`config.mk`:
```
export PLATFORM = asap7
export DESIGN_NAME = exc_ctrl
export DESIGN_NICKNAME = d
export VERILOG_FILES = /design/src/rtl/exc_ctrl.sv
export SDC_FILE = /design/constraint.sdc
export NUM_CORES = 1
export LEC_CHECK = 0
export BUFFER_PORTS_ARGS = -buffer_cell BUFx2_ASAP7_75t_R
export CAP_MARGIN = 20
export CORE_AREA = 1 1 12.7 12.9
export CORNER = BC
export CTS_BUF_LIST = BUFx4_ASAP7_75t_R
export DETAILED_ROUTE_END_ITERATION = 7
export DIE_AREA = 0 0 13.7 13.9
export GPL_TIMING_DRIVEN = 0
export PLACE_DENSITY = 0.92
export SYNTH_ARGS = -nofsm -noshare
export SYNTH_HDL_FRONTEND = slang
export SYNTH_SLANG_ARGS = --single-unit
```
`constraint.sdc`:
```
# times in ps, capacitances in fF
create_clock -name clk -period 540 [get_ports clk]
set_input_delay 54 -clock clk [delete_from_list [all_inputs] [get_ports clk]]
set_output_delay 54 -clock clk [all_outputs]
set_load 2 [all_outputs]
```
`src/rtl/exc_ctrl.sv`:
```
// Exception commit controller: resolves MEM-stage exceptions/eret to one cause, pulses CP0 flags,
// sequences flush and PC redirect, and synchronises interrupts. Optional macro: CP0_EPC_FWD_EN.
module exc_ctrl #(
  parameter logic [31:0] EXC_VECTOR   = 32'hBFC00380,
  parameter int          FLUSH_CYCLES = 1
) (
  input  logic        clk,
  input  logic        rst,
  input  logic        mem_valid_i,
  input  logic [31:0] mem_pc_i,
  input  logic        mem_delayslot_i,
  input  logic [4:0]  mem_exc_i,
  input  logic        mem_eret_i,
  input  logic        stall_i,
  input  logic        wb_cp0_we_i,
  input  logic [4:0]  wb_cp0_waddr_i,
  input  logic [31:0] wb_cp0_wdata_i,
  input  logic [31:0] cp0_epc_i,
  input  logic        timer_int_i,
  input  logic [5:0]  hw_int_i,
  output logic [5:0]  int_o,
  output logic        break_flag_o,
  output logic        syscall_flag_o,
  output logic        overflow_flag_o,
  output logic        ades_flag_o,
  output logic        adel_flag_o,
  output logic        eret_flag_o,
  output logic        delayslot_flag_o,
  output logic [31:0] exc_pc_o,
  output logic        flush_o,
  output logic        redirect_o,
  output logic [31:0] redirect_pc_o,
  output logic        busy_o
);

  typedef enum logic [1:0] {IDLE, COMMIT, FLUSH, REDIRECT} state_t;

  localparam logic [4:0] EPC_ADDR   = 5'd14;
  localparam logic [3:0] FLUSH_LAST = 4'(FLUSH_CYCLES - 1);

  state_t      state_reg;
  logic [3:0]  cnt_reg;
  logic [31:0] target_reg;
  logic [5:0]  flags_reg;
  logic        delayslot_reg;
  logic [31:0] exc_pc_reg;
  logic        flush_reg;
  logic        redirect_reg;
  logic [31:0] redirect_pc_reg;
  logic        busy_reg;
  logic [5:0]  sync1_reg;
  logic [5:0]  sync2_reg;

  logic        detect;
  logic        any_exc;
  logic [5:0]  cause_next;
  logic [31:0] eret_target;

  assign any_exc = |mem_exc_i;
  assign detect  = mem_valid_i && !stall_i && (any_exc || mem_eret_i);

  // Flag order {break, syscall, overflow, ades, adel, eret}; mem_exc_i[4] is break.
  always_comb begin
    cause_next = 6'b000000;
    if (mem_exc_i[4])      cause_next = 6'b100000;
    else if (mem_exc_i[3]) cause_next = 6'b010000;
    else if (mem_exc_i[2]) cause_next = 6'b001000;
    else if (mem_exc_i[1]) cause_next = 6'b000100;
    else if (mem_exc_i[0]) cause_next = 6'b000010;
    else if (mem_eret_i)   cause_next = 6'b000001;
  end

`ifdef CP0_EPC_FWD_EN
  // An mtc0 EPC still in WB has not reached CP0 yet, so take its data directly.
  assign eret_target = (wb_cp0_we_i && (wb_cp0_waddr_i == EPC_ADDR)) ? wb_cp0_wdata_i : cp0_epc_i;
`else
  logic unused_wb;
  assign unused_wb   = ^{wb_cp0_we_i, wb_cp0_waddr_i, wb_cp0_wdata_i, EPC_ADDR};
  assign eret_target = cp0_epc_i;
`endif

  always_ff @(posedge clk) begin
    if (rst) begin
      state_reg       <= IDLE;
      cnt_reg         <= 4'd0;
      target_reg      <= 32'd0;
      flags_reg       <= 6'd0;
      delayslot_reg   <= 1'b0;
      exc_pc_reg      <= 32'd0;
      flush_reg       <= 1'b0;
      redirect_reg    <= 1'b0;
      redirect_pc_reg <= 32'd0;
      busy_reg        <= 1'b0;
    end else begin
      case (state_reg)
        IDLE: begin
          if (detect) begin
            flags_reg     <= cause_next;
            delayslot_reg <= any_exc ? mem_delayslot_i : 1'b0;
            exc_pc_reg    <= mem_pc_i;
            target_reg    <= any_exc ? EXC_VECTOR : eret_target;
            flush_reg     <= 1'b1;
            busy_reg      <= 1'b1;
            state_reg     <= COMMIT;
          end
        end
        COMMIT: begin
          flags_reg     <= 6'd0;
          delayslot_reg <= 1'b0;
          cnt_reg       <= FLUSH_LAST;
          state_reg     <= FLUSH;
        end
        FLUSH: begin
          if (cnt_reg == 4'd0) begin
            flush_reg       <= 1'b0;
            redirect_reg    <= 1'b1;
            redirect_pc_reg <= target_reg;
            state_reg       <= REDIRECT;
          end else begin
            cnt_reg <= cnt_reg - 4'd1;
          end
        end
        REDIRECT: begin
          redirect_reg <= 1'b0;
          busy_reg     <= 1'b0;
          state_reg    <= IDLE;
        end
        default: state_reg <= IDLE;
      endcase
    end
  end

  always_ff @(posedge clk) begin
    if (rst) begin
      sync1_reg <= 6'd0;
      sync2_reg <= 6'd0;
    end else begin
      sync1_reg <= hw_int_i;
      sync2_reg <= sync1_reg;
    end
  end

  assign int_o = {sync2_reg[5] | timer_int_i, sync2_reg[4:0]};

  assign {break_flag_o, syscall_flag_o, overflow_flag_o,
          ades_flag_o, adel_flag_o, eret_flag_o} = flags_reg;
  assign delayslot_flag_o = delayslot_reg;
  assign exc_pc_o         = exc_pc_reg;
  assign flush_o          = flush_reg;
  assign redirect_o       = redirect_reg;
  assign redirect_pc_o    = redirect_pc_reg;
  assign busy_o           = busy_reg;

endmodule

```
Word level (Yosys, flattened, before mapping)
Index checks and enable logic that the tools add are counted.
{ "totals": {"wordCells": 63, "output_inout_bits": 80, "ff_bits": 124} }
{ "op_classes": {"n_bitwise": 1, "n_reduce_logical": 20, "muxes": 23, "n_addsub": 1, "eq_ne": 6} }
{ "ops": {"columns": ["cell", "n"], "rows": [
  ["$mux 32", 1],
  ["$reduce_and 2->1", 7],
  ["$mux 6", 2],
  ["$pmux 6 s2", 1],
  ["$reduce_bool 2->1", 5],
  ["$mux 4", 2],
  ["$pmux 1 s2", 4],
  ["$pmux 2 s4", 1],
  ["$pmux 4 s2", 1],
  ["$mux 1", 6],
  ["$mux 2", 3],
  ["$ne 2x2->1 const B", 3],
  ["$mux 5", 1],
  ["$reduce_or 5->1", 1],
  ["$eq 2x2->1 const B", 2],
  ["$logic_not 4->1", 1],
  ["$sub 4x1->4 const B", 1],
  ["$mux 3", 1],
  ["$reduce_and 3->1", 1],
  ["$eq 2x1->1 const B", 1],
  ["$logic_and 1x1->1", 2],
  ["$logic_not 2->1", 1],
  ["$logic_not 1->1", 1],
  ["$logic_or 1x1->1", 1],
  ["$or 1x1->1", 1]
]} }

Logic depth before layout (Yosys ltp)
Gate-level depths: netlist of the first run.
{ "logic_depth": {"depth_word": 8, "mapped_depth": 7, "depth_no_buf": 4} }

Least setup slack after synthesis of the first run
Ideal clock, no wire load.
{ "synth_timing": {"path_kind": "input to register", "start": "input mem_exc_i[1]", "end": "register target_reg[31]", "cell_stages": 6, "n_path_buf": 2, "path_slack_ps": 339.9, "t_required_ps": 524.8, "t_arrival_ps": 184.9, "path_cell_list": "OR5x1 -> OR2x2 -> BUFx6f -> NAND2x2 -> BUFx3 -> OA211x2"} }
{ "synth_via": {"elab_chain_cells": 4, "elab_cells_between_ends": 5, "classes_between": "1 x mux; 4 x reduce/logical"} }
{ "synth_lines": {"columns": ["element", "line", "rtl"], "rows": [
  ["start: declaration", "12", "input logic [4:0] mem_exc_i,"],
  ["$reduce_or 5->1 (*)", "59", "assign any_exc = |mem_exc_i;"],
  ["$logic_or 1x1->1", "60", "assign detect = mem_valid_i && !stall_i && (any_exc || mem_eret_i);"],
  ["$logic_and 1x1->1", "60", null],
  ["$reduce_and 2->1 (no line)", null, null],
  ["end signal: assignment", "101", "target_reg <= any_exc ? EXC_VECTOR : eret_target;"],
  ["end: declaration", "43", "logic [31:0] target_reg;"]
]} }
Every way passes the cells marked *; elsewhere a longest branch is shown, timed or not.
A chain may end at the register's enable or synchronous reset.

Worst setup path after layout of the first run
{ "layout_timing": {"start": "register state_reg[0]", "end": "register redirect_pc_reg[12] (netlist: redirect_pc_o[12])"} }
{ "layout_via": {"elab_chain_cells": 2} }
{ "layout_lines": {"columns": ["element", "line", "rtl"], "rows": [
  ["start: declaration", "41", "state_t state_reg;"],
  ["start signal: assignment", "84", "state_reg <= IDLE;"],
  ["start signal: assignment", "104", "state_reg <= COMMIT;"],
  ["start signal: assignment", "111", "state_reg <= FLUSH;"],
  ["$eq 2x2->1", "95", "case (state_reg)"],
  ["$reduce_and 2->1 (no line)", null, null],
  ["end signal: assignment", "117", "redirect_pc_reg <= target_reg;"],
  ["end: declaration", "49", "logic [31:0] redirect_pc_reg;"]
]} }
No other way between the ends.

==> results of run 1 <==
stage by stage:
step	area, µm²	std cells
final	92.8	875
after global routing	92.8	875
after CTS	92.8	875
after detailed placement	89.9	843
after global placement	89.9	843
after floorplan	75.7	597
critical path, delay by kind of cell (launching register included):
kind,cells,cell delay (ps)
compound gates,1,20
buf+inv,3,78
flops,1,38
simple gates,3,53
cell type report:
cell class	instances	area [µm²]
clock buffer	18	1.84
sequential	124	36.2
clock inverter	14	1.02
buffer	53	4.17
multi-input combinational	288	29.6
tap	86	2.51
fill	677	42.7
inverter	132	5.77
timing repair buffer	160	11.7
final timing paths:
kind	endpoint	slack [ps]	cells after the start
min reg2reg	sync2_reg[4]$_SDFF_PP0_	31	1
max	redirect_pc_o[12]$_SDFFE_PP0P_	337	7
min	sync1_reg[5]$_SDFF_PP0_	10	2
max reg2reg	redirect_pc_o[12]$_SDFFE_PP0P_	337	7
power breakdown:
group | internal, W | switching [W] | total (W)
sequential | 0.000384 | 0.0000136 | 0.000397
clock | 0.0000908 | 0.000136 | 0.000227
combinational | 0.0000796 | 0.0000793 | 0.000159
layer usage:
metal	part of all wire	up-vias	global-route usage	routed length, µm
M4	0.13	110	0.0544	214
M3	0.46	407	0.208	765
M7	0	-	0	0
M5	0.064	2	0.0528	107
M1	-	2322	-	-
M2	0.35	2949	0.216	577
M6	0	0	0	0
cells in the final DEF, fill, tap and decap left out, types with 2 or more instances in the layout:
cell                    n
AND3x1_ASAP7_75t_R      6
OA211x2_ASAP7_75t_R    66
AND2x2_ASAP7_75t_R     11
OA21x2_ASAP7_75t_R      6
AO32x1_ASAP7_75t_R      4
OR4x1_ASAP7_75t_R       4
OR3x1_ASAP7_75t_R       4
AOI211x1_ASAP7_75t_R   11
DFFHQNx1_ASAP7_75t_R  124
INVx2_ASAP7_75t_R       8
AO21x1_ASAP7_75t_R     58
OAI21x1_ASAP7_75t_R     2
INVx4_ASAP7_75t_R       4
XOR2x2_ASAP7_75t_R      2
OR2x2_ASAP7_75t_R       4
NAND2x1_ASAP7_75t_R    35
NOR2x1_ASAP7_75t_R     36
INVx5_ASAP7_75t_R       2
AND4x1_ASAP7_75t_R     14
BUFx2_ASAP7_75t_R     200
BUFx6f_ASAP7_75t_R      2
BUFx4_ASAP7_75t_R      18
AND5x1_ASAP7_75t_R     21
BUFx3_ASAP7_75t_R      11
INVx1_ASAP7_75t_R     132
Yosys cell counts (all sizes together) (2+ instances only):
cell type,n
OR3,4
OR4,4
AO21,58
NAND2,36
NOR2,36
XOR2,2
OR2,4
DFFHQN,124
BUF,53
AO32,4
AOI211,11
AND5,21
OA211,66
AND2,11
AND4,14
INV,132
OAI21,2
OA21,6
AND3,6
kinds of logic after synthesis:
group,Yosys count
AO/OA/AOI/OAI,149
XOR/XNOR,2
buffers and inverters,185
flip-flops,124
AND/OR/NAND/NOR,137
==> results.md, run 1 <==
* Synthesized Nets at a little over 700
* Hold path start: hw_int_i[5]
* Width of the die at 13.7 µm
* Relative slew slack at 0.849
* DRC marker count from the first detailed-route iteration at just over 90
* Compound-gate portion of the synthesized area at 0.216
* Pwr Total at 0.000783 W
* Main combinational cell family by area after synthesis: compound AO/OA/AOI/OAI gates
* CP max stage cell: DFFHQNx1_ASAP7_75t_R
* Vias per cell at 6.62
* Post-synthesis average cell area at ~0.13 µm²
* Post-synth ARST share at 0
* Number of synthesis warnings at 1
* XOR/XNOR share of the synthesized area at 0.00424
* Worst-path cell chain: BUFx3 > NAND2x1 > OR4x1 > BUFx2 > BUFx3 > NAND2x1 > OA211x2
* Startpoint of the worst register-to-register path: state_reg[0]$_SDFFE_PP0P_
* PwrDens at between 8000 and 9000 mW/mm²
* Mean routed wirelength per cell at 1.90 µm
* Number of storage elements in the synthesis netlist at between 100 and 150
* Number of endpoints failing setup at the final stage at 0
* Clk root buf: BUFx4_ASAP7_75t_R
* Final critical-path required period at between 200 and 250 ps
* Placer's final routability congestion estimate at ~0.55
* Placeable Area at between 100 and 150 µm²
* Launching element type of the critical path: flop
* Netlist area before placement at between 70 and 80 µm²
* Chip Height at about 14 µm
* Setup tns final at 0 ps
* Number of remaining DRC errors at 0
* Required time at the endpoint of the critical path at around 590 ps
* Data arrival time at the worst-slack endpoint at 249 ps
* Maximum number of pins on one net before global-route repair at 17
* P&R area growth vs syn at 22.5%
* Effective utilization at floorplan at 0.559
* Proportion of layout cells with a drive suffix above 1 at 0.426
* Largest fanout on the critical path at 10
* Share of synthesized area occupied by flip-flops and latches at 0.477
* Buffer levels on the longest clock path at 2
* Worst Max-Slew Pin Slew at slightly below 50 ps
* Clock latency at the later pin of the worst-skew pair at 54 ps
* Crit. End Element: flop
* Count of maximum capacitance violations at 0
* Worst path setup slack after routing at ~340 ps
* Startpoint of the worst setup timing path: state_reg[0]$_SDFFE_PP0P_
* Buffers inserted during post-CTS setup optimization at 0
* Static leakage power at 56.2 nW
* Antenna-violating nets left at 0
* Io pins at 200
* TritonCTS Sinks at about 120
* Area enclosed by the die boundary at around 190 µm²
* Run status: finished, final reports clean
* CTS H-tree depth at 4
* Pre-CTS WS at just over 300 ps
* Max Transition Viols Final at 0
* HP Class: input port to flop
* Synthesized netlist cell count at a little under 600
* IO buf count at 160
* Share of synthesized cell area in full adder, half adder and majority cells at 0
* Share of synthesized cell area in and, or, nand and nor gates at 0.171
* Max IR drop VDD at between 3000 and 4000 µV
* Clock tree skew after final layout at around 3.6 ps
* Number of gates given a new drive strength after cts at 0
* Yosys top cell by area: DFFHQNx1_ASAP7_75t_R
* Number of iterations in the first detailed-routing pass at 4
* CP peak stage delay at between 30 and 40 ps
* Grt total ovfl at 0
* HPWL after detailed placement at approximately 1300 µm
* Tot GR Track Use at 0.108
* RSZ-0062 raised after global routing: no
* Share of Yosys cell area claimed by the top area cell type at 0.477
* Number of unique standard cell types used by synthesis at 25
* Via count of the first global-routing pass at around 5,700
* Crit path kind: flop to flop
* Final Hold Slack at about 10 ps
* Via count at just under 6,000
* Count of antenna diodes in the layout at 0
* TritonCTS clock tree: done
* Final Util at 0.685
* Part of the cycle the worst path needs at 0.377
* Most frequently used flop master after synthesis: DFFHQNx1_ASAP7_75t_R
* # rows at 43
* Number of buffers created by CTS at 17
* Detailed-route wire length at 1660 µm
* First-pass GRT wire length at approximately 2600 µm
* Maximum clock frequency at slightly below 5000 MHz
* Top cells by area in the synthesized netlist: DFFHQNx1_ASAP7_75t_R (48%), OA211x2_ASAP7_75t_R (10%), INVx1_ASAP7_75t_R (7.6%)
* Clock-pin slew on the worst setup and hold paths at ~17 ps
* Total number of nets in the final design at approximately 900
* # hold bufs at CTS at 0
* Final Hold Fails at 0
No activity file was read; power rests on OpenSTA's default activity.
==> run 2, diff against run 1 <==
--- a/config.mk
+++ b/config.mk
@@ -7,13 +7,13 @@
 export LEC_CHECK = 0
 export BUFFER_PORTS_ARGS = -buffer_cell BUFx2_ASAP7_75t_R
 export CAP_MARGIN = 20
-export CORE_AREA = 1 1 12.7 12.9
+export CORE_AREA = 1 1 13.7 13.9
 export CORNER = BC
 export CTS_BUF_LIST = BUFx4_ASAP7_75t_R
 export DETAILED_ROUTE_END_ITERATION = 7
-export DIE_AREA = 0 0 13.7 13.9
+export DIE_AREA = 0 0 14.7 14.9
 export GPL_TIMING_DRIVEN = 0
-export PLACE_DENSITY = 0.92
+export PLACE_DENSITY = 0.84
 export SYNTH_ARGS = -nofsm -noshare
 export SYNTH_HDL_FRONTEND = slang
 export SYNTH_SLANG_ARGS = --single-unit
==> constraint.sdc (replaced) <==
# times in ps, capacitances in fF
create_clock -name clk -period 180 [get_ports clk]
set_input_delay 18 -clock clk [delete_from_list [all_inputs] [get_ports clk]]
set_output_delay 18 -clock clk [all_outputs]
set_load 2 [all_outputs]
==> results.md, run 2 (synthesized netlist as in run 1, its figures left out) <==
* # rows at 47 (+9.3%)
* HP Class: input port to flop
* Chip Height at 14.9 µm (+7.2%)
* CP peak stage delay at 40 ps (+2 ps)
* Max IR drop VDD at 6830 µV (+96%)
* Static leakage power at 64.5 nW (+15%)
* Width of the die at 14.7 µm (+7.3%)
* Via count of the first global-routing pass at 6,359 (+12%)
* Placeable Area at 160 µm² (+18%)
* Clock tree skew after final layout at 2.83 ps (-0.748 ps)
* Number of endpoints failing setup at the final stage at 0 (unchanged)
* Wire length on M4 at 213 µm (-0.47%)
* Max Transition Viols Final at 0 (unchanged)
* Crit. End Element: flop
* RSZ-0062 raised after global routing: no
* Number of iterations in the first detailed-routing pass at 4 (unchanged)
* Count of maximum capacitance violations at 0 (unchanged)
* CP max stage cell: DFFHQNx1_ASAP7_75t_R
* Clock latency at the later pin of the worst-skew pair at 55 ps (about the same)
* Buffers & Inverters on Critical Path at 3 (unchanged)
* Tot GR Track Use at 0.105 (-0.00282)
* Detailed-route wire length at 1840 µm (+10%)
* Most common library cell in the layout ignoring fill and taps: BUFx2_ASAP7_75t_R
* Detailed-routed wire length on M3 at 869 µm (+14%)
* Final Util at 0.655 (-0.0303)
* Effective utilization at floorplan at 0.472 (-0.0869)
* Vias per cell at 6.19 (-6.4%)
* Launching element type of the critical path: flop
* DRC marker count from the first detailed-route iteration at 119 (+29%)
* Post-Place Cells at 851 (+0.95%)
* Required time at the endpoint of the critical path at 227 ps (-358 ps)
* CTS H-tree depth at 4 (unchanged)
* Io pins at 200 (unchanged)
* Mean routed wirelength per cell at 1.77 µm (-6.9%)
* Worst-path cell chain: BUFx6f > AND4x2 > BUFx4f > BUFx4f > AO21x1 > OA211x2
* Total number of nets in the final design at 1,049 (+17%)
* Relative slew slack at 0.859 (+0.0104)
* Run status: finished, final reports clean
* Grt total ovfl at 0 (unchanged)
* Kind of cell adding the most delay to the critical path: buffers and inverters
* Non-filler cells, final at 1,036 (+18%)
* PwrDens at 23,600 mW/mm² (+180%)
* Clk root buf: BUFx4_ASAP7_75t_R
* Clock-pin slew on the worst setup and hold paths at 18 ps (about the same)
* Count of antenna diodes in the layout at 0 (unchanged)
* TritonCTS clock tree: done
* Crit path kind: flop to flop
* M2 Wirelength at 638 µm (+11%)
* Placer's final routability congestion estimate at 0.569 (+2.5%)
* Final Hold Fails at 0 (unchanged)
* TritonCTS Sinks at 124 (unchanged)
* Area enclosed by the die boundary at 219 µm² (+15%)
* P&R area growth vs syn at 38.6%
* Largest fanout on the critical path at 10 (unchanged)
* HPWL after detailed placement at 1250 µm (-3.7%)
* Maximum clock frequency at 5700 MHz (+16%)
* Part of the cycle the worst path needs at 0.975 (+0.598)
* Number of buffers created by CTS at 17 (unchanged)
* Maximum number of pins on one net before global-route repair at 17 (unchanged)
* Buffer levels on the longest clock path at 2 (unchanged)
* Worst Max-Slew Pin Slew at 45.1 ps (-3.34 ps)
* First-pass GRT wire length at 2950 µm (+12%)
* Most prevalent standard cell on the critical path: BUFx4f_ASAP7_75t_R
* Highest-count cells in the layout ignoring fill and taps: BUFx2_ASAP7_75t_R (344), INVx1_ASAP7_75t_R (132), DFFHQNx1_ASAP7_75t_R (124)
* Antenna-violating nets left at 0 (unchanged)
* Final critical-path required period at 176 ps (-27.9 ps)
* Via count at 6,415 (+11%)
* Number of remaining DRC errors at 0 (unchanged)
* Proportion of layout cells with a drive suffix above 1 at 0.521 (+0.0954)
* Data arrival time at the worst-slack endpoint at 222 ps (-26 ps)
* IO buf count at 160 (unchanged)
run 2: metal layers:
metal	vias up	track usage	share of wire
M1	2628	-	-
M2	3207	0.215	0.35
M3	458	0.206	0.47
M4	122	0.0434	0.12
M5	0	0.0495	0.062
M6	0	0	0
M7	-	0	0
run 2: layout make-up:
| class | instances | area [µm²] |
|---|---|---|
| Buffer | 53 | 4.72 |
| Clock buffer | 18 | 1.84 |
| Clock inverter | 14 | 1.18 |
| Fill cell | 743 | 55.4 |
| Inverter | 132 | 5.77 |
| Multi-Input combinational cell | 288 | 29.7 |
| Sequential cell | 124 | 36.2 |
| Tap cell | 94 | 2.74 |
| Timing Repair Buffer | 313 | 22.9 |
run 2: path summary, 6_finish.rpt:
check	end	start	slack [ps]	depth (start not counted)
max	exc_pc_o[17]$_SDFFE_PP0P_	state_reg[0]$_SDFFE_PP0P_	4	6
min	flags_reg[2]$_SDFFE_PP0P_	mem_exc_i[2]	2	5
max reg2reg	exc_pc_o[17]$_SDFFE_PP0P_	state_reg[0]$_SDFFE_PP0P_	4	6
min reg2reg	sync2_reg[4]$_SDFF_PP0_	sync1_reg[4]$_SDFF_PP0_	33	1
run 2: through the flow:
| step | TNS (ps) | hold slack, ps | total power [W] | setup WS [ps] | area, µm² |
|---|---|---|---|---|---|
| global placement | -786 | 31.9 | 0.00170 | -14.1 | 90.2 |
| global route | 0 | 0.520 | 0.00254 | 0.276 | 105 |
| finish | 0 | 2.40 | 0.00247 | 4.47 | 105 |
| detailed placement | -803 | 31.9 | 0.00170 | -14.1 | 90.2 |
| CTS | 0 | 0.737 | 0.00247 | 1.15 | 105 |
| floorplan | 0 | 20.2 | 0.00156 | 1.41 | 75.8 |
run 2: tightest hold or removal path, stage by stage:
cell and delay [ps]:
BUFx2_ASAP7_75t_R 13, INVx1_ASAP7_75t_R 5, AND4x1_ASAP7_75t_R 10, BUFx2_ASAP7_75t_R 12
AO32x1_ASAP7_75t_R 12
run 2: power by group:
part / switching (W) / total [W] / internal, W
combinational: 0.000262 / 0.000566 / 0.000304
clock: 0.000434 / 0.000717 / 0.000283
sequential: 0.0000413 / 0.00119 / 0.00115
run 2: timing repair:
action | 4_1_cts | 5_1_grt
endpoints found under the setup margin | 60 | 51
setup buffers | 1 | 2
hold buffers | 150 | 0
pin swaps | 0 | 1
endpoints found under the hold margin | 75 | 0
resized for setup | 10 | 6
==> run 3, diff against run 2 <==
--- a/config.mk
+++ b/config.mk
@@ -12,7 +12,6 @@
 export CTS_BUF_LIST = BUFx4_ASAP7_75t_R
 export DETAILED_ROUTE_END_ITERATION = 7
 export DIE_AREA = 0 0 14.7 14.9
-export GPL_TIMING_DRIVEN = 0
 export PLACE_DENSITY = 0.84
 export SYNTH_ARGS = -nofsm -noshare
 export SYNTH_HDL_FRONTEND = slang
==> results.md, run 3 (synthesized netlist as in run 1, its figures left out) <==
* Crit. End Element: flop
* Final Util at 0.640 (-0.0149)
* CTS H-tree depth at 4 (unchanged)
* Number of buffers created by CTS at 17 (unchanged)
* Mean routed wirelength per cell at 1.77 µm (about the same)
* CP max stage cell: DFFHQNx1_ASAP7_75t_R
* Maximum clock frequency at 5510 MHz (-3.3%)
* Maximum number of pins on one net before global-route repair at 46 (+29)
* Buffers & Inverters on Critical Path at 2 (-1)
* Launching element type of the critical path: flop
* Relative slew slack at 0.761 (-0.0981)
* Worst R2R Setup Slack at -1 ps (-6 ps)
* Via count at 6,374 (-0.64%)
* Max IR drop VDD at 6490 µV (-5.0%)
* Antenna-violating nets left at 0 (unchanged)
* Clk root buf: BUFx4_ASAP7_75t_R
* Worst path setup slack after routing at -1.44 ps (-5.91 ps)
* PwrDens at 23,200 mW/mm² (-1.4%)
* Number of iterations in the first detailed-routing pass at 4 (unchanged)
* Part of the cycle the worst path needs at 1.01 (+0.0328)
* Required time at the endpoint of the critical path at 225 ps (-2 ps)
* Number of endpoints failing setup at the final stage at 4 (+4)
* Critical Path Sink: redirect_pc_o[10]$_SDFFE_PP0P_
* Setup tns final at -4.13 ps (-4.13 ps)
* Final Hold Fails at 0 (unchanged)
* Area enclosed by the die boundary at 219 µm² (unchanged)
* Startpoint of the worst register-to-register path: state_reg[1]$_SDFFE_PP0P_
* Static leakage power at 62.8 nW (-2.7%)
* Startpoint of the worst setup timing path: state_reg[1]$_SDFFE_PP0P_
* P&R area growth vs syn at 35.5%
* Highest-count cells in the layout ignoring fill and taps: BUFx2_ASAP7_75t_R (306), INVx1_ASAP7_75t_R (131), DFFHQNx1_ASAP7_75t_R (124)
* Total number of nets in the final design at 1,019 (-2.9%)
* Max Transition Viols Final at 0 (unchanged)
* Clock latency at the later pin of the worst-skew pair at 55 ps (about the same)
* Worst Reg-to-Reg Cells at 5 (-1)
* Width of the die at 14.7 µm (unchanged)
* R2r endpoint: redirect_pc_o[10]$_SDFFE_PP0P_
* Chip Height at 14.9 µm (unchanged)
* IO buf count at 161 (+0.63%)
* TritonCTS clock tree: done
* Tot GR Track Use at 0.101 (-0.00383)
* Number of remaining DRC errors at 0 (unchanged)
* Fill cells at 751 (+1.1%)
* First-pass GRT wire length at 2860 µm (-3.3%)
* DRC marker count from the first detailed-route iteration at 173 (+45%)
* Grt total ovfl at 0 (unchanged)
* Clock tree skew after final layout at 5.38 ps (+2.55 ps)
* Number of stages on the worst setup path at 5 (-1)
* Largest fanout on the critical path at 33 (+23)
* Count of antenna diodes in the layout at 0 (unchanged)
* Effective utilization at floorplan at 0.472 (unchanged)
* Final Hold Slack at 4.93 ps (+2.53 ps)
* Proportion of layout cells with a drive suffix above 1 at 0.507 (-0.0146)
* Vias per cell at 6.35 (+2.5%)
* Placeable Area at 160 µm² (unchanged)
* Worst Max-Slew Pin Slew at 76.4 ps (+31.4 ps)
* HPWL after detailed placement at 1100 µm (-12%)
* Clock-pin slew on the worst setup and hold paths at 17 ps (about the same)
* TritonCTS Sinks at 124 (unchanged)
* Worst-path cell chain: BUFx3 > OR4x2 > BUFx12f > NAND2x1 > OA211x2
* Crit path kind: flop to flop
* Failing checks: setup timing
* Buffer levels on the longest clock path at 2 (unchanged)
* Data arrival time at the worst-slack endpoint at 227 ps (+4 ps)
* RSZ-0062 raised after global routing: no
* Detailed-route wire length at 1780 µm (-3.0%)
* CP peak stage delay at 42 ps (+2 ps)
* # rows at 47 (unchanged)
* HP Class: input port to flop
* Run status: finished, violations left
* Count of maximum capacitance violations at 0 (unchanged)
* Placer's final routability congestion estimate at 0.565 (-0.63%)
* Kind of cell adding the most delay to the critical path: simple AND/OR/NAND/NOR gates
* Final critical-path required period at 181 ps (+5.91 ps)
* Io pins at 200 (unchanged)
* Via count of the first global-routing pass at 6,228 (-2.1%)
* Most common library cell in the layout ignoring fill and taps: BUFx2_ASAP7_75t_R
run 3: changes by cell type in the layout (fill, tap and decap cells not counted), moves of 2 or more:
cell / delta
INVx2_ASAP7_75t_R: +8
BUFx4f_ASAP7_75t_R: -4
BUFx2_ASAP7_75t_R: -38
INVx5_ASAP7_75t_R: -3
BUFx3_ASAP7_75t_R: +9
BUFx6f_ASAP7_75t_R: +3
INVx4_ASAP7_75t_R: -2
INVx3_ASAP7_75t_R: -3
run 3: power breakdown:
| group | leakage, nW | internal (W) | switching [W] |
|---|---|---|---|
| logic | 40.7 | 0.000291 | 0.000255 |
| clock network | 1.84 | 0.000261 | 0.000384 |
| registers | 20.2 | 0.00115 | 0.0000411 |
run 3: how the worst min path moves through the flow:
stage | startpoint | endpoint | cells after the start
2_1_floorplan | hw_int_i[0] | sync1_reg[0]$_SDFF_PP0_ | 1
3_3_place_gp | hw_int_i[1] | sync1_reg[1]$_SDFF_PP0_ | 2
3_5_place_dp | hw_int_i[1] | sync1_reg[1]$_SDFF_PP0_ | 2
4_1_cts | mem_exc_i[2] | flags_reg[3]$_SDFFE_PP0P_ | 4
5_1_grt | cp0_epc_i[29] | target_reg[29]$_SDFFE_PP0P_ | 5
6_report | mem_pc_i[20] | exc_pc_o[20]$_SDFFE_PP0P_ | 4
run 3: per-stage QoR:
stage	instances	instance area, µm²	setup slack [ps]	total power, W
5_1_grt	1004	103	1.49	0.00245
6_report	1004	103	-1.44	0.00238
4_1_cts	1001	102	8.82	0.00239
2_1_floorplan	597	75.8	1.41	0.00156
3_5_place_dp	828	89.1	0.942	0.00170
3_3_place_gp	828	89.1	2.50	0.00169
run 3: area by class of cell:
| cell class | instances | area, µm² | area share |
|---|---|---|---|
| clock buffer | 18 | 1.84 | 0.0179 |
| multi-input combinational | 288 | 29.7 | 0.290 |
| clock inverter | 12 | 0.773 | 0.00753 |
| timing repair buffer | 336 | 25.6 | 0.249 |
| inverter | 132 | 5.79 | 0.0564 |
| sequential | 124 | 36.2 | 0.352 |
| tap | 94 | 2.74 | 0.0267 |
run 3: metal layers:
metal / GRT usage / wire, µm / vias up
M2: 0.206 / 625 / 3289
M6: 0 / 0 / 0
M7: 0 / 0 / -
M4: 0.0445 / 184 / 113
M1: - / - / 2566
M3: 0.200 / 866 / 406
M5: 0.0446 / 104 / 0
run 3: worst reg2reg max path: stages, from the launching register on:
cell and delay (ps):
DFFHQNx1_ASAP7_75t_R 42, BUFx3_ASAP7_75t_R 17, OR4x2_ASAP7_75t_R 38, BUFx12f_ASAP7_75t_R 20, NAND2x1_ASAP7_75t_R 34, OA211x2_ASAP7_75t_R 21
run 3: timing repair:
item | 4_1_cts | 5_1_grt
hold buffers | 143 | 2
hold endpoints to repair | 74 | 4
setup endpoints to repair | 0 | 8
gates resized for setup | 0 | 3
setup buffers | 0 | 1
